`src/rtl/pipeline_pkg.sv`:
```
// Types and constants shared by the pipeline stage registers of the RV32I core.
// The execute-stage control word lives here so every stage register uses one layout.
package pipeline_pkg;

    localparam int XLEN = 32;

    typedef struct packed {
        logic       reg_write;
        logic [1:0] result_src;
        logic       mem_write;
        logic       jump;
        logic       branch;
        logic [2:0] alu_control;
        logic       alu_src;
    } ctrl_e_t;

    // All-zero control word: no register write, no store, no jump, no branch.
    localparam ctrl_e_t CTRL_NOP = '0;

endpackage

```
`src/rtl/flop_enr.sv`:
```
// Generic register with synchronous reset, enable and synchronous clear.
// Priority is reset > clear > enable, so a clear wins over a hold.
module flop_enr #(
    parameter int WIDTH = 8
) (
    input  logic             clk,
    input  logic             reset,
    input  logic             en,
    input  logic             clr,
    input  logic [WIDTH-1:0] d,
    output logic [WIDTH-1:0] q
);

    always_ff @(posedge clk) begin
        if (reset || clr) begin
            q <= '0;
        end else if (en) begin
            q <= d;
        end
    end

endmodule

```
`src/rtl/decode_execute_reg.sv`:
```
// Decode-to-Execute pipeline register with stall, flush (bubble insertion),
// a valid bit and a saturating count of inserted bubbles.
module decode_execute_reg #(
    parameter int XLEN = pipeline_pkg::XLEN,
    parameter int CNTW = 32
) (
    input  logic            i_clk,
    input  logic            i_reset,
    input  logic            i_StallE,
    input  logic            i_FlushE,
    input  logic            i_ValidD,
    input  logic            i_RegWriteD,
    input  logic [1:0]      i_ResultSrcD,
    input  logic            i_MemWriteD,
    input  logic            i_JumpD,
    input  logic            i_BranchD,
    input  logic [2:0]      i_ALUControlD,
    input  logic            i_ALUSrcD,
    input  logic [XLEN-1:0] i_RD1D,
    input  logic [XLEN-1:0] i_RD2D,
    input  logic [XLEN-1:0] i_PCD,
    input  logic [XLEN-1:0] i_PCPlus4D,
    input  logic [XLEN-1:0] i_ImmExtD,
    input  logic [4:0]      i_Rs1D,
    input  logic [4:0]      i_Rs2D,
    input  logic [4:0]      i_RdD,
    output logic            o_ValidE,
    output logic            o_RegWriteE,
    output logic [1:0]      o_ResultSrcE,
    output logic            o_MemWriteE,
    output logic            o_JumpE,
    output logic            o_BranchE,
    output logic [2:0]      o_ALUControlE,
    output logic            o_ALUSrcE,
    output logic [XLEN-1:0] o_RD1E,
    output logic [XLEN-1:0] o_RD2E,
    output logic [XLEN-1:0] o_PCE,
    output logic [XLEN-1:0] o_PCPlus4E,
    output logic [XLEN-1:0] o_ImmExtE,
    output logic [4:0]      o_Rs1E,
    output logic [4:0]      o_Rs2E,
    output logic [4:0]      o_RdE,
    output logic [CNTW-1:0] o_BubbleCount
);

    localparam int CW = $bits(pipeline_pkg::ctrl_e_t) + 1;
    localparam int DW = 5 * XLEN + 15;
    localparam logic [CNTW-1:0] CNT_MAX = '1;

    pipeline_pkg::ctrl_e_t ctrl_d;
    pipeline_pkg::ctrl_e_t ctrl_e;
    logic [CW-1:0]         ctrl_q;
    logic [DW-1:0]         data_d;
    logic [DW-1:0]         data_q;
    logic [CNTW-1:0]       bubble_count;

    assign ctrl_d = '{
        reg_write:   i_RegWriteD,
        result_src:  i_ResultSrcD,
        mem_write:   i_MemWriteD,
        jump:        i_JumpD,
        branch:      i_BranchD,
        alu_control: i_ALUControlD,
        alu_src:     i_ALUSrcD
    };

    assign data_d = {i_RD1D, i_RD2D, i_PCD, i_PCPlus4D, i_ImmExtD, i_Rs1D, i_Rs2D, i_RdD};

    // Clearing to zero turns the control word into CTRL_NOP and drops valid.
    flop_enr #(.WIDTH(CW)) u_ctrl (
        .clk   (i_clk),
        .reset (i_reset),
        .en    (~i_StallE),
        .clr   (i_FlushE),
        .d     ({i_ValidD, ctrl_d}),
        .q     (ctrl_q)
    );

    flop_enr #(.WIDTH(DW)) u_data (
        .clk   (i_clk),
        .reset (i_reset),
        .en    (~i_StallE),
        .clr   (i_FlushE),
        .d     (data_d),
        .q     (data_q)
    );

    assign o_ValidE = ctrl_q[CW-1];
    assign ctrl_e   = ctrl_q[CW-2:0];

    assign o_RegWriteE   = ctrl_e.reg_write;
    assign o_ResultSrcE  = ctrl_e.result_src;
    assign o_MemWriteE   = ctrl_e.mem_write;
    assign o_JumpE       = ctrl_e.jump;
    assign o_BranchE     = ctrl_e.branch;
    assign o_ALUControlE = ctrl_e.alu_control;
    assign o_ALUSrcE     = ctrl_e.alu_src;

    assign {o_RD1E, o_RD2E, o_PCE, o_PCPlus4E, o_ImmExtE, o_Rs1E, o_Rs2E, o_RdE} = data_q;

    // Every flush edge is one inserted bubble, even when a stall is also requested.
    always_ff @(posedge i_clk) begin
        if (i_reset) begin
            bubble_count <= '0;
        end else if (i_FlushE && (bubble_count != CNT_MAX)) begin
            bubble_count <= bubble_count + 1'b1;
        end
    end

    assign o_BubbleCount = bubble_count;

endmodule

```
`config.mk`:
```
export PLATFORM = ihp-sg13g2
export DESIGN_NAME = decode_execute_reg
export DESIGN_NICKNAME = d
export VERILOG_FILES = /design/src/rtl/pipeline_pkg.sv /design/src/rtl/flop_enr.sv /design/src/rtl/decode_execute_reg.sv
export SDC_FILE = /design/constraint.sdc
export NUM_CORES = 1
export LEC_CHECK = 0
export ABC_AREA = 1
export BUFFER_PORTS_ARGS = -buffer_cell sg13g2_buf_4
export CORE_MARGIN = 24
export CORE_UTILIZATION = 58
export DETAILED_ROUTE_END_ITERATION = 10
export GPL_TIMING_DRIVEN = 0
export HOLD_SLACK_MARGIN = 0.05
export MAX_ROUTING_LAYER = Metal4
export PLACE_DENSITY = 0.86
export SYNTH_ARGS = -nofsm -noshare
export SYNTH_HDL_FRONTEND = slang
export SYNTH_HIERARCHICAL = 1
export SYNTH_SLANG_ARGS = --single-unit
```
`constraint.sdc`:
```
create_clock -name i_clk -period 6.65 [get_ports i_clk]
set_clock_uncertainty 0.2 [all_clocks]
set_input_delay 1.33 -clock i_clk [delete_from_list [all_inputs] [get_ports i_clk]]
set_output_delay 1.33 -clock i_clk [all_outputs]
set_load 0.02 [all_outputs]
```
==> results of run 1 <==
## report_power, final
| group | total, mW | switching [mW] | internal (mW) |
|---|---|---|---|
| clock | 1.07 | 0.386 | 0.685 |
| sequential | 1.86 | 0.0231 | 1.84 |
| combinational | 0.455 | 0.204 | 0.250 |
| total | 3.39 | 0.613 | 2.78 |
## stage by stage
step                setup slack [ns]  hold WS [ns]  utilization  cell area, um^2
floorplan                       4.19         0.131            -            25100
global placement                3.86        0.0935        0.784            31000
detailed placement              3.42        0.0975        0.797            31500
CTS                             3.40         0.107        0.833            32900
global route                    3.06         0.122        0.833            32900
finish                          3.36         0.111        0.833            32900
## state kept, by name, summed over array words and instances, names as in the netlist
register       flops
o_BubbleCount     32
u_ctrl/q          11
u_data/q         175
## layer usage
layer / GRT usage / wire [um] / up-vias
Metal5: - / 0 / -
Metal4: 0.00174 / 2030 / 0
Metal1: - / - / 6004
Metal2: 0.301 / 30600 / 4693
Metal3: 0.187 / 25100 / 273
## worst paths after layout
check                                       from                             end  cells after the start
hold / removal    o_BubbleCount[29]$_SDFFE_PP0P_  o_BubbleCount[29]$_SDFFE_PP0P_                      2
setup / recovery   o_BubbleCount[0]$_SDFFE_PP0P_   o_BubbleCount[5]$_SDFFE_PP0P_                     16
hold reg to reg   o_BubbleCount[29]$_SDFFE_PP0P_  o_BubbleCount[29]$_SDFFE_PP0P_                      2
setup reg to reg   o_BubbleCount[0]$_SDFFE_PP0P_   o_BubbleCount[5]$_SDFFE_PP0P_                     16
## logic make-up after synthesis
| family | Yosys count | synth area share |
|---|---|---|
| AND/OR/NAND/NOR | 905 | 0.353 |
| XOR/XNOR | 18 | 0.0111 |
| flip-flops | 218 | 0.454 |
| buffers and inverters | 473 | 0.175 |
| other | 3 | 0.000926 |
| AO/OA/AOI/OAI | 16 | 0.00625 |
## Yosys cell counts (all sizes together)
cell type    n
nand4        6
and3         1
inv        399
dfrbpq     218
tiehi        3
nor3         8
xor2         1
and2         1
nor2        54
o21ai        5
a21oi       10
nand3       32
a22oi        1
nand2      609
nor2b      189
xnor2       17
buf         74
nand2b       5
## worst register-to-register path: cells and delay by family, from the launching register on
family	cells	stage delay, ns
flops	1	0.24
buf+inv	4	0.59
simple gates	12	2.13
## final cells by class
cell class / count / share of cell area
timing repair buffer: 478 / 0.195
sequential: 218 / 0.324
multi-input combinational: 939 / 0.264
clock buffer: 34 / 0.0435
inverter: 399 / 0.0666
buffer: 74 / 0.0581
tie: 218 / 0.0481
==> flow_summary.html, run 1 <==
<table>
<tr><th>Metric</th><th>Value</th></tr>
<tr><th colspan="2">Run status</th></tr>
<tr><td>Outcome</td><td>complete, no violations</td></tr>
<tr><th colspan="2">Yosys</th></tr>
<tr><td>Share of Yosys cell area claimed by the top area cell type</td><td>0.454</td></tr>
<tr><td>Area of the mapped netlist</td><td>0.0235 mm^2</td></tr>
<tr><td>Count of unique library cells instantiated by Yosys</td><td>29</td></tr>
<tr><td>Area leader, netlist</td><td>dfrbpq_1</td></tr>
<tr><td>Yosys reg bits</td><td>218</td></tr>
<tr><td>Instance count of the mapped netlist</td><td>roughly 1600</td></tr>
<tr><td>Cells taking the most area after synthesis</td><td>dfrbpq_1, nand2_1, inv_1, nor2b_2, nand2_2</td></tr>
<tr><td>Number of synthesis warnings</td><td>5</td></tr>
<tr><td>Per-instance average area after synthesis</td><td>14.4 um^2</td></tr>
<tr><td>Portion of the post-synthesis area used by sequential elements</td><td>0.454</td></tr>
<tr><th colspan="2">Timing</th></tr>
<tr><td>Number of failing setup endpoints in the final timing report</td><td>0</td></tr>
<tr><td>Timing-limited maximum frequency</td><td>roughly 300 MHz</td></tr>
<tr><td>Final setup TNS</td><td>0 ns</td></tr>
<tr><td>Max_slew headroom</td><td>0.707</td></tr>
<tr><td>Actual transition at the worst max-transition pin</td><td>0.735 ns</td></tr>
<tr><td>Hold Violations, Final</td><td>0</td></tr>
<tr><td>Final number of max-transition violations</td><td>0</td></tr>
<tr><td>Max-fanout violation count</td><td>0</td></tr>
<tr><td>Minimum clock period</td><td>3.29 ns</td></tr>
<tr><td>RSZ-0062 raised after global routing</td><td>false</td></tr>
<tr><td>Fin crit share</td><td>0.494</td></tr>
<tr><th colspan="2">Finish</th></tr>
<tr><td>Area delta synth-&gt;final</td><td>40.1%</td></tr>
<tr><td>Leading cell type in the layout, fill and taps excluded</td><td>nand2_1</td></tr>
<tr><td>Antenna Cells</td><td>0</td></tr>
<tr><td>Area taken by multi-input logic gates</td><td>0.00870 mm^2</td></tr>
<tr><td>Most used cells in the layout excluding fill and tap cells</td><td>nand2_1, buf_4, inv_1</td></tr>
<tr><td>Sequential standard cell area</td><td>between 0.01 and 0.015 mm^2</td></tr>
<tr><td>Non-Filler Instances</td><td>2360</td></tr>
<tr><td>Layout cell share with drive strength beyond 1</td><td>0.363</td></tr>
<tr><td>Final #Nets</td><td>2551</td></tr>
<tr><td>Final-layout fill cell count</td><td>1551</td></tr>
<tr><th colspan="2">Critical path</th></tr>
<tr><td>Library cell contributing the largest single delay on the critical path</td><td>nand4_1</td></tr>
<tr><td>Crit Path Class</td><td>reg2reg</td></tr>
<tr><td>CP Data Arrival Time</td><td>around 3.3 ns</td></tr>
<tr><td>Buffers &amp; Inverters on Critical Path</td><td>4</td></tr>
<tr><td>Critical-path maximum fanout</td><td>8</td></tr>
<tr><td>Category of the worst setup path launch point</td><td>flop</td></tr>
<tr><td>Cells along the critical path</td><td>nand2_2, nor3_2, nand4_1, nor3_2, nand4_1, nor3_2, nand4_1, nor3_2, nand4_1, nand2_2, buf_1, inv_4, buf_8, buf_1, nor2_2, nor2_1</td></tr>
<tr><td>Data required time at the worst endpoint</td><td>around 6.6 ns</td></tr>
<tr><td>Delay contributed by the slowest stage of the critical path</td><td>around 0.31 ns</td></tr>
<tr><td>Critical Path End Type</td><td>flop</td></tr>
<tr><td>Slack of the worst reg-to-reg path</td><td>3.36 ns</td></tr>
<tr><td>Gate family responsible for the most delay along the worst path</td><td>simple AND/OR/NAND/NOR gates</td></tr>
<tr><th colspan="2">Clock network</th></tr>
<tr><td>Clock Tree Root</td><td>buf_8</td></tr>
<tr><td>Post-CTS setup buffer count</td><td>0</td></tr>
<tr><td>Number of levels the H-tree was split into</td><td>2</td></tr>
<tr><td>Clock tree buffer depth</td><td>3</td></tr>
<tr><td>Clock tree from TritonCTS</td><td>done</td></tr>
<tr><td># resized after CTS</td><td>0</td></tr>
<tr><td>Number of clock sinks</td><td>about 220</td></tr>
<tr><td>Clock Latency Late Sink</td><td>0.31 ns</td></tr>
<tr><td>Cts hold-fix bufs</td><td>0</td></tr>
<tr><td>Number of CTS-inserted buffers</td><td>33</td></tr>
<tr><td>CTS clock-pin slew for the worst setup and hold paths</td><td>0.03 ns</td></tr>
<tr><th colspan="2">Pwr</th></tr>
<tr><td>Overall power after layout</td><td>3.39 mW</td></tr>
<tr><td>Pwr dens</td><td>103 mW/mm^2</td></tr>
<tr><td>Largest voltage drop on the vdd net</td><td>4140 uV</td></tr>
<tr><td>Leakage power figure</td><td>721 nW</td></tr>
<tr><th colspan="2">Floorplanning</th></tr>
<tr><td>Count of inserted tapcells</td><td>0</td></tr>
<tr><td>Floorplan die area</td><td>0.0622 mm^2</td></tr>
<tr><td>FP Rows</td><td>52</td></tr>
<tr><td>Core area</td><td>0.0395 mm^2</td></tr>
<tr><td>Number of top-level design ports</td><td>408</td></tr>
<tr><td>DIE WIDTH</td><td>between 200 and 250 um</td></tr>
<tr><td>Vert. Die Dim</td><td>249 um</td></tr>
<tr><td>Initial Utilization</td><td>0.595</td></tr>
<tr><th colspan="2">Drt</th></tr>
<tr><td>Vias per Instance</td><td>4.65</td></tr>
<tr><td>Routed Wire Length</td><td>between 50000 and 60000 um</td></tr>
<tr><td>Detailed-router iteration count before antenna repair</td><td>5</td></tr>
<tr><td>Final ANT Viol Nets</td><td>0</td></tr>
<tr><td>Via count of the routed design</td><td>11000</td></tr>
<tr><td>Iter 0 DRT Violations</td><td>770</td></tr>
<tr><td>Routed length per placed instance</td><td>~24 um</td></tr>
<tr><td>Post-detailed-route DRC marker count</td><td>0</td></tr>
<tr><th colspan="2">GRT</th></tr>
<tr><td>Vias in the first global route</td><td>11200</td></tr>
<tr><td>First-pass GRT wire length</td><td>83900 um</td></tr>
<tr><td>Initial antenna violation count</td><td>0</td></tr>
<tr><td>Remaining global-route overflow</td><td>0</td></tr>
<tr><td>Global Route Usage Sum</td><td>0.165</td></tr>
<tr><td>Maximum number of pins on one net before global-route repair</td><td>9</td></tr>
<tr><th colspan="2">Placement</th></tr>
<tr><td># port buffers</td><td>407</td></tr>
<tr><td>Detailed placer's ending HPWL</td><td>47800 um</td></tr>
<tr><td>Cell count after placement</td><td>2326</td></tr>
<tr><td>Final weighted congestion in routability-driven placement</td><td>0.767</td></tr>
<tr><th colspan="2">Job</th></tr>
<tr><td>Count of maximum capacitance violations</td><td>0</td></tr>
<tr><th colspan="2">Hold path</th></tr>
<tr><td>Class of the worst hold path</td><td>reg2reg</td></tr>
</table>
(Power assumes the default switching activity.)
==> run 2: changes to the inputs <==
--- a/config.mk
+++ b/config.mk
@@ -8,12 +8,12 @@
 export ABC_AREA = 1
 export BUFFER_PORTS_ARGS = -buffer_cell sg13g2_buf_4
 export CORE_MARGIN = 24
-export CORE_UTILIZATION = 58
+export CORE_UTILIZATION = 54
 export DETAILED_ROUTE_END_ITERATION = 10
 export GPL_TIMING_DRIVEN = 0
 export HOLD_SLACK_MARGIN = 0.05
 export MAX_ROUTING_LAYER = Metal4
-export PLACE_DENSITY = 0.86
+export PLACE_DENSITY = 0.81
 export SYNTH_ARGS = -nofsm -noshare
 export SYNTH_HDL_FRONTEND = slang
 export SYNTH_HIERARCHICAL = 1
==> constraint.sdc (replaced) <==
create_clock -name i_clk -period 3.1 [get_ports i_clk]
set_clock_uncertainty 0.2 [all_clocks]
set_input_delay 0.62 -clock i_clk [delete_from_list [all_inputs] [get_ports i_clk]]
set_output_delay 0.62 -clock i_clk [all_outputs]
set_load 0.02 [all_outputs]
==> flow_summary.html, run 2 (synthesized netlist as in run 1, its figures left out) <==
<table>
<tr><th>Metric</th><th>Value</th></tr>
<tr><th colspan="2">Timing</th></tr>
<tr><td>Minimum clock period</td><td>2.85 ns</td></tr>
<tr><td>Max_slew headroom</td><td>0.712</td></tr>
<tr><td>Hold Slack</td><td>roughly 0.12 ns</td></tr>
<tr><td>Number of failing setup endpoints in the final timing report</td><td>0</td></tr>
<tr><td>RSZ-0062 raised after global routing</td><td>false</td></tr>
<tr><td>Timing-limited maximum frequency</td><td>approximately 350 MHz</td></tr>
<tr><td>Hold Violations, Final</td><td>0</td></tr>
<tr><td>Fin crit share</td><td>0.919</td></tr>
<tr><td>Final number of max-transition violations</td><td>0</td></tr>
<tr><td>Max-fanout violation count</td><td>0</td></tr>
<tr><td>Final setup slack of the worst path</td><td>approximately 0.25 ns</td></tr>
<tr><td>Actual transition at the worst max-transition pin</td><td>0.723 ns</td></tr>
<tr><th colspan="2">Critical path</th></tr>
<tr><td>Slack of the worst reg-to-reg path</td><td>0.25 ns</td></tr>
<tr><td>Category of the worst setup path launch point</td><td>flop</td></tr>
<tr><td>R2r worst-path depth</td><td>17</td></tr>
<tr><td>Critical register-to-register path startpoint</td><td>o_BubbleCount[1]$_SDFFE_PP0P_</td></tr>
<tr><td>Critical-path maximum fanout</td><td>8</td></tr>
<tr><td>CP Data Arrival Time</td><td>between 2 and 3 ns</td></tr>
<tr><td>Data required time at the worst endpoint</td><td>a little over 3 ns</td></tr>
<tr><td>Worst reg2reg path endpoint</td><td>o_BubbleCount[18]$_SDFFE_PP0P_</td></tr>
<tr><td>Crit Path Class</td><td>reg2reg</td></tr>
<tr><td>Critical Path End Type</td><td>flop</td></tr>
<tr><th colspan="2">Hold path</th></tr>
<tr><td>Worst hold start</td><td>o_BubbleCount[29]$_SDFFE_PP0P_</td></tr>
<tr><td>Worst Hold Path EP</td><td>o_BubbleCount[29]$_SDFFE_PP0P_</td></tr>
<tr><td>Hold Path Depth</td><td>2</td></tr>
<tr><td>Class of the worst hold path</td><td>reg2reg</td></tr>
<tr><th colspan="2">Finish</th></tr>
<tr><td>Layout cell share with drive strength beyond 1</td><td>0.363</td></tr>
<tr><td>Final #Nets</td><td>2558</td></tr>
<tr><td>Area delta synth-&gt;final</td><td>40.3%</td></tr>
<tr><td>Largest Register</td><td>u_data/q</td></tr>
<tr><td>Most used cells in the layout excluding fill and tap cells</td><td>nand2_1, buf_4, inv_1</td></tr>
<tr><td>Max reg flops</td><td>between 150 and 200</td></tr>
<tr><td>Leading cell type in the layout, fill and taps excluded</td><td>nand2_1</td></tr>
<tr><td>Antenna Cells</td><td>0</td></tr>
<tr><th colspan="2">Drt</th></tr>
<tr><td>Routed Wire Length</td><td>between 50000 and 60000 um</td></tr>
<tr><td>Total length of routed Metal4 wires</td><td>1810 um</td></tr>
<tr><td>Final ANT Viol Nets</td><td>0</td></tr>
<tr><td>Via count of the routed design</td><td>11000</td></tr>
<tr><td>Detailed-routed wire length on Metal3</td><td>25400 um</td></tr>
<tr><td>Sum of routed wire segments on Metal2</td><td>a little over 30000 um</td></tr>
<tr><td>Vias per Instance</td><td>between 4 and 5</td></tr>
<tr><td>Post-detailed-route DRC marker count</td><td>0</td></tr>
<tr><td>Detailed-router iteration count before antenna repair</td><td>5</td></tr>
<tr><td>Iter 0 DRT Violations</td><td>between 500 and 600</td></tr>
<tr><td>Routed length per placed instance</td><td>24.3 um</td></tr>
<tr><th colspan="2">Placement</th></tr>
<tr><td># port buffers</td><td>407</td></tr>
<tr><td>Final weighted congestion in routability-driven placement</td><td>0.760</td></tr>
<tr><td>Detailed placer's ending HPWL</td><td>48500 um</td></tr>
<tr><td>Setup slack after placement</td><td>-0.180 ns</td></tr>
<tr><th colspan="2">GRT</th></tr>
<tr><td>Global Route Usage Sum</td><td>0.157</td></tr>
<tr><td>Initial antenna violation count</td><td>0</td></tr>
<tr><td>Remaining global-route overflow</td><td>0</td></tr>
<tr><td>Maximum number of pins on one net before global-route repair</td><td>9</td></tr>
<tr><td>First-pass GRT wire length</td><td>84100 um</td></tr>
<tr><td>Vias in the first global route</td><td>roughly 11000</td></tr>
<tr><th colspan="2">Pwr</th></tr>
<tr><td>Leakage power figure</td><td>885 nW</td></tr>
<tr><td>Largest voltage drop on the vdd net</td><td>9880 uV</td></tr>
<tr><td>Pwr dens</td><td>220 mW/mm^2</td></tr>
<tr><td>Overall power after layout</td><td>7.27 mW</td></tr>
<tr><th colspan="2">Clock network</th></tr>
<tr><td>Clock Latency Late Sink</td><td>0.31 ns</td></tr>
<tr><td>Number of CTS-inserted buffers</td><td>33</td></tr>
<tr><td>Cts hold-fix bufs</td><td>0</td></tr>
<tr><td>Number of levels the H-tree was split into</td><td>2</td></tr>
<tr><td>Clock Tree Root</td><td>buf_8</td></tr>
<tr><td>Clock tree buffer depth</td><td>3</td></tr>
<tr><td>CTS clock-pin slew for the worst setup and hold paths</td><td>0.03 ns</td></tr>
<tr><td>Clock tree from TritonCTS</td><td>done</td></tr>
<tr><td>Number of clock sinks</td><td>218</td></tr>
<tr><th colspan="2">Floorplanning</th></tr>
<tr><td>Core area</td><td>0.0425 mm^2</td></tr>
<tr><td>Floorplan die area</td><td>0.0659 mm^2</td></tr>
<tr><td>Initial Utilization</td><td>0.553</td></tr>
<tr><td>Number of top-level design ports</td><td>just over 400</td></tr>
<tr><td>FP Rows</td><td>54</td></tr>
<tr><td>DIE WIDTH</td><td>257 um</td></tr>
<tr><td>Vert. Die Dim</td><td>257 um</td></tr>
<tr><td>Count of inserted tapcells</td><td>0</td></tr>
<tr><th colspan="2">Run status</th></tr>
<tr><td>Outcome</td><td>complete, no violations</td></tr>
<tr><th colspan="2">Job</th></tr>
<tr><td>Count of maximum capacitance violations</td><td>0</td></tr>
</table>
[run 2: report_power, final]
group          switching [mW]  total (mW)  internal [mW]
combinational           0.435       0.973          0.538
clock                   0.826        2.30           1.47
sequential             0.0487        4.00           3.95
total                    1.31        7.27           5.96
[run 2: metrics by stage]
step	TNS (ns)	std cells	utilization	area [um^2]
floorplan	0	1848	-	25100
global placement	0	2255	0.728	31000
detailed placement	-2.86	2326	0.741	31500
CTS	0	2362	0.775	32900
global route	0	2367	0.776	33000
finish	0	2367	0.776	33000
[run 2: cell type report]
class	instances	area, um^2
buffer	74	1910
multi-input combinational	939	8700
fill	1867	9540
clock buffer	34	1430
inverter	399	2190
timing repair buffer	485	6480
sequential	218	10700
tie	218	1580
[run 2: worst max-delay path by stage]
stage / startpoint / to / slack, ns / depth (start not counted)
after floorplan: o_BubbleCount[1]$_SDFFE_PP0P_ / o_BubbleCount[18]$_SDFFE_PP0P_ / 0.64 / 14
after global placement: o_BubbleCount[1]$_SDFFE_PP0P_ / o_BubbleCount[12]$_SDFFE_PP0P_ / 0.33 / 14
after detailed placement: o_BubbleCount[1]$_SDFFE_PP0P_ / o_BubbleCount[18]$_SDFFE_PP0P_ / -0.18 / 16
after CTS: o_BubbleCount[1]$_SDFFE_PP0P_ / o_BubbleCount[12]$_SDFFE_PP0P_ / 0.03 / 16
after global routing: o_BubbleCount[1]$_SDFFE_PP0P_ / o_BubbleCount[18]$_SDFFE_PP0P_ / 0.004 / 17
final: o_BubbleCount[1]$_SDFFE_PP0P_ / o_BubbleCount[18]$_SDFFE_PP0P_ / 0.25 / 17
[run 2: what timing repair did]
item | 4_1_cts | 5_1_grt
gates resized for setup | 0 | 1
endpoints found under the setup margin | 21 | 21
setup buffers | 2 | 5
pin swaps | 2 | 4
[run 2: metal layers]
| metal | global-route usage | share of wire | vias to the layer above |
|---|---|---|---|
| Metal1 | - | - | 6008 |
| Metal2 | 0.283 | 0.53 | 4771 |
| Metal3 | 0.179 | 0.44 | 214 |
| Metal4 | 0.00331 | 0.031 | 0 |
| Metal5 | - | 0 | - |
[run 2: worst max-delay path, cell delays in order (launching register included)]
cell and delay, ns:
dfrbpq_1 0.23, nand2_2 0.10, nor3_2 0.15, nand4_1 0.20
nor3_2 0.19, nand4_1 0.19, nor3_2 0.20, nand4_1 0.20
nor3_2 0.15, nand4_1 0.14, buf_2 0.11, buf_4 0.08
buf_1 0.15, buf_4 0.12, buf_1 0.14, nand3_1 0.06
nand2_1 0.05, nor2_1 0.06
==> run 3: changes to the inputs <==
--- a/config.mk
+++ b/config.mk
@@ -10,10 +10,9 @@
 export CORE_MARGIN = 24
 export CORE_UTILIZATION = 54
 export DETAILED_ROUTE_END_ITERATION = 10
-export GPL_TIMING_DRIVEN = 0
 export HOLD_SLACK_MARGIN = 0.05
 export MAX_ROUTING_LAYER = Metal4
-export PLACE_DENSITY = 0.81
+export PLACE_DENSITY = 0.94
 export SYNTH_ARGS = -nofsm -noshare
 export SYNTH_HDL_FRONTEND = slang
 export SYNTH_HIERARCHICAL = 1
==> flow_summary.html, run 3 (synthesized netlist as in run 1, its figures left out) <==
<table>
<tr><th>Metric</th><th>Value</th></tr>
<tr><th colspan="2">Placement</th></tr>
<tr><td>Final weighted congestion in routability-driven placement</td><td>between 0.7 and 0.8</td></tr>
<tr><td>Detailed placer's ending HPWL</td><td>46900 um</td></tr>
<tr><td># port buffers</td><td>407</td></tr>
<tr><th colspan="2">Pwr</th></tr>
<tr><td>Proportion of power drawn by flip-flops and latches</td><td>0.559</td></tr>
<tr><td>Largest voltage drop on the vdd net</td><td>6870 uV</td></tr>
<tr><td>Share of total power consumed by net switching</td><td>0.180</td></tr>
<tr><td>Pwr dens</td><td>228 mW/mm^2</td></tr>
<tr><td>Leakage power figure</td><td>around 980 nW</td></tr>
<tr><td>Combinational share of power</td><td>0.122</td></tr>
<tr><td>Fraction of power consumed by the clock network</td><td>0.319</td></tr>
<tr><td>Internal</td><td>5.86 mW</td></tr>
<tr><td>Switching pwr</td><td>1.29 mW</td></tr>
<tr><th colspan="2">Drt</th></tr>
<tr><td>Vias per Instance</td><td>4.79</td></tr>
<tr><td>Routed length per placed instance</td><td>24.3 um</td></tr>
<tr><td>Iter 0 DRT Violations</td><td>648</td></tr>
<tr><td>Detailed-routed wire length on Metal3</td><td>around 25000 um</td></tr>
<tr><td>Detailed-router iteration count before antenna repair</td><td>4</td></tr>
<tr><td>Post-detailed-route DRC marker count</td><td>0</td></tr>
<tr><td>Routed Wire Length</td><td>56500 um</td></tr>
<tr><td>Via count of the routed design</td><td>between 10000 and 15000</td></tr>
<tr><td>Total length of routed Metal4 wires</td><td>2310 um</td></tr>
<tr><td>Final ANT Viol Nets</td><td>0</td></tr>
<tr><td>Sum of routed wire segments on Metal2</td><td>slightly below 30000 um</td></tr>
<tr><th colspan="2">Floorplanning</th></tr>
<tr><td>FP Rows</td><td>54</td></tr>
<tr><td>DIE WIDTH</td><td>257 um</td></tr>
<tr><td>Vert. Die Dim</td><td>257 um</td></tr>
<tr><td>Core area</td><td>0.0425 mm^2</td></tr>
<tr><td>Floorplan die area</td><td>0.0659 mm^2</td></tr>
<tr><td>Initial Utilization</td><td>0.553</td></tr>
<tr><td>Count of inserted tapcells</td><td>0</td></tr>
<tr><td>Number of top-level design ports</td><td>408</td></tr>
<tr><th colspan="2">Timing</th></tr>
<tr><td>Final number of max-transition violations</td><td>0</td></tr>
<tr><td>Hold Slack</td><td>~0.11 ns</td></tr>
<tr><td>Timing-limited maximum frequency</td><td>approximately 340 MHz</td></tr>
<tr><td>Fin crit share</td><td>0.959</td></tr>
<tr><td>Final setup TNS</td><td>0 ns</td></tr>
<tr><td>Hold Violations, Final</td><td>0</td></tr>
<tr><td>Actual transition at the worst max-transition pin</td><td>~0.35 ns</td></tr>
<tr><td>Max-fanout violation count</td><td>0</td></tr>
<tr><td>Max_slew headroom</td><td>0.860</td></tr>
<tr><td>Minimum clock period</td><td>2.97 ns</td></tr>
<tr><td>Number of failing setup endpoints in the final timing report</td><td>0</td></tr>
<tr><th colspan="2">Finish</th></tr>
<tr><td>Area taken by multi-input logic gates</td><td>0.00870 mm^2</td></tr>
<tr><td>Largest Register</td><td>u_data/q</td></tr>
<tr><td>Leading cell type in the layout, fill and taps excluded</td><td>nand2_1</td></tr>
<tr><td>Sequential standard cell area</td><td>0.0107 mm^2</td></tr>
<tr><td>Antenna Cells</td><td>0</td></tr>
<tr><td>Layout cell share with drive strength beyond 1</td><td>0.341</td></tr>
<tr><td>Most used cells in the layout excluding fill and tap cells</td><td>nand2_1, buf_4, inv_1</td></tr>
<tr><td>Final #Nets</td><td>2522</td></tr>
<tr><td>Final-layout fill cell count</td><td>~1800</td></tr>
<tr><td>Area delta synth-&gt;final</td><td>33.4%</td></tr>
<tr><td>Max reg flops</td><td>175</td></tr>
<tr><th colspan="2">Clock network</th></tr>
<tr><td>Clock Latency Late Sink</td><td>0.30 ns</td></tr>
<tr><td>Clock tree from TritonCTS</td><td>done</td></tr>
<tr><td>Clock tree buffer depth</td><td>3</td></tr>
<tr><td>Number of clock sinks</td><td>roughly 220</td></tr>
<tr><td>Cts hold-fix bufs</td><td>0</td></tr>
<tr><td>Number of CTS-inserted buffers</td><td>33</td></tr>
<tr><td>CTS clock-pin slew for the worst setup and hold paths</td><td>0.03 ns</td></tr>
<tr><td>Clock Tree Root</td><td>buf_8</td></tr>
<tr><td>Number of levels the H-tree was split into</td><td>2</td></tr>
<tr><th colspan="2">GRT</th></tr>
<tr><td>Global Route Usage Sum</td><td>0.154</td></tr>
<tr><td>Maximum number of pins on one net before global-route repair</td><td>9</td></tr>
<tr><td>Remaining global-route overflow</td><td>0</td></tr>
<tr><td>Vias in the first global route</td><td>11500</td></tr>
<tr><td>First-pass GRT wire length</td><td>84200 um</td></tr>
<tr><td>Initial antenna violation count</td><td>0</td></tr>
<tr><th colspan="2">Critical path</th></tr>
<tr><td>Data required time at the worst endpoint</td><td>3.07 ns</td></tr>
<tr><td>Critical-path maximum fanout</td><td>8</td></tr>
<tr><td>Gate family responsible for the most delay along the worst path</td><td>simple AND/OR/NAND/NOR gates</td></tr>
<tr><td>Buffers &amp; Inverters on Critical Path</td><td>3</td></tr>
<tr><td>Category of the worst setup path launch point</td><td>flop</td></tr>
<tr><td>Critical Path End Type</td><td>flop</td></tr>
<tr><td>Crit Path Class</td><td>reg2reg</td></tr>
<tr><td>Cells along the critical path</td><td>nand2_2, nor3_2, nand4_1, nor3_2, nand4_1, nor3_2, nand4_1, buf_2, nor3_2, nand4_1, buf_1, buf_1, nand3_1, nand2_1, nor2_1</td></tr>
<tr><td>Delay contributed by the slowest stage of the critical path</td><td>0.27 ns</td></tr>
<tr><td>CP Data Arrival Time</td><td>2.94 ns</td></tr>
<tr><td>Library cell contributing the largest single delay on the critical path</td><td>nand4_1</td></tr>
<tr><th colspan="2">Run status</th></tr>
<tr><td>Outcome</td><td>complete, no violations</td></tr>
<tr><th colspan="2">Hold path</th></tr>
<tr><td>Class of the worst hold path</td><td>reg2reg</td></tr>
<tr><th colspan="2">Job</th></tr>
<tr><td>Count of maximum capacitance violations</td><td>0</td></tr>
</table>
==> run 3: final timing paths <==
kind / slack, ns / endpoint / cells past startpoint / startpoint
min reg2reg: 0.11 / o_BubbleCount[31]$_SDFFE_PP0P_ / 2 / o_BubbleCount[31]$_SDFFE_PP0P_
max reg2reg: 0.13 / o_BubbleCount[5]$_SDFFE_PP0P_ / 15 / o_BubbleCount[0]$_SDFFE_PP0P_
min: 0.11 / o_BubbleCount[31]$_SDFFE_PP0P_ / 2 / o_BubbleCount[31]$_SDFFE_PP0P_
max: 0.13 / o_BubbleCount[5]$_SDFFE_PP0P_ / 15 / o_BubbleCount[0]$_SDFFE_PP0P_
==> run 3: routing by layer <==
layer   vias to the layer above  share of wire  GRT usage
Metal3                      297           0.44      0.173
Metal5                        -              0          -
Metal2                     4930           0.52      0.279
Metal1                     5934              -          -
Metal4                        0          0.041    0.00549
==> run 3: stage by stage <==
stage | setup slack [ns] | cells | utilization | cell area, um^2 | total power, mW
final | 0.127 | 2331 | 0.737 | 31400 | 7.15
after global routing | -0.0869 | 2331 | 0.737 | 31400 | 7.35
after CTS | 0.0605 | 2325 | 0.736 | 31300 | 7.17
after detailed placement | 0.140 | 2291 | 0.703 | 29900 | 4.89
after global placement | 0.309 | 2291 | 0.703 | 29900 | 4.86
after floorplan | 0.640 | 1848 | - | 25100 | 4.59
==> run 3: what timing repair did <==
action,4_1_cts,5_1_grt
hold endpoints to repair,0,0
resized for setup,0,0
setup buffers,0,6
setup endpoints to repair,0,24
==> run 3: tightest hold or removal path, stage by stage, from the launching register on <==
cell and delay [ns]:
dfrbpq_1 0.19, a21oi_1 0.05, nor2_1 0.03
==> run 3: power by group through the flow <==
| stage | logic [mW] | registers [mW] | clock network, mW |
|---|---|---|---|
| 3_3_place_gp | 0.832 | 4.02 | 0 |
| 5_1_grt | 0.941 | 4.01 | 2.40 |
| 2_1_floorplan | 0.510 | 4.08 | 0 |
| 3_5_place_dp | 0.855 | 4.03 | 0 |
| 4_1_cts | 0.864 | 4.00 | 2.30 |
| 6_report | 0.870 | 4.00 | 2.28 |
==> run 3: final cells by class <==
class                           count  share of cell area
Clock buffer                       34              0.0457
Sequential cell                   218               0.341
Multi-Input combinational cell    939               0.278
Inverter                          399              0.0699
Tie cell                          218              0.0505
Timing Repair Buffer              523               0.216
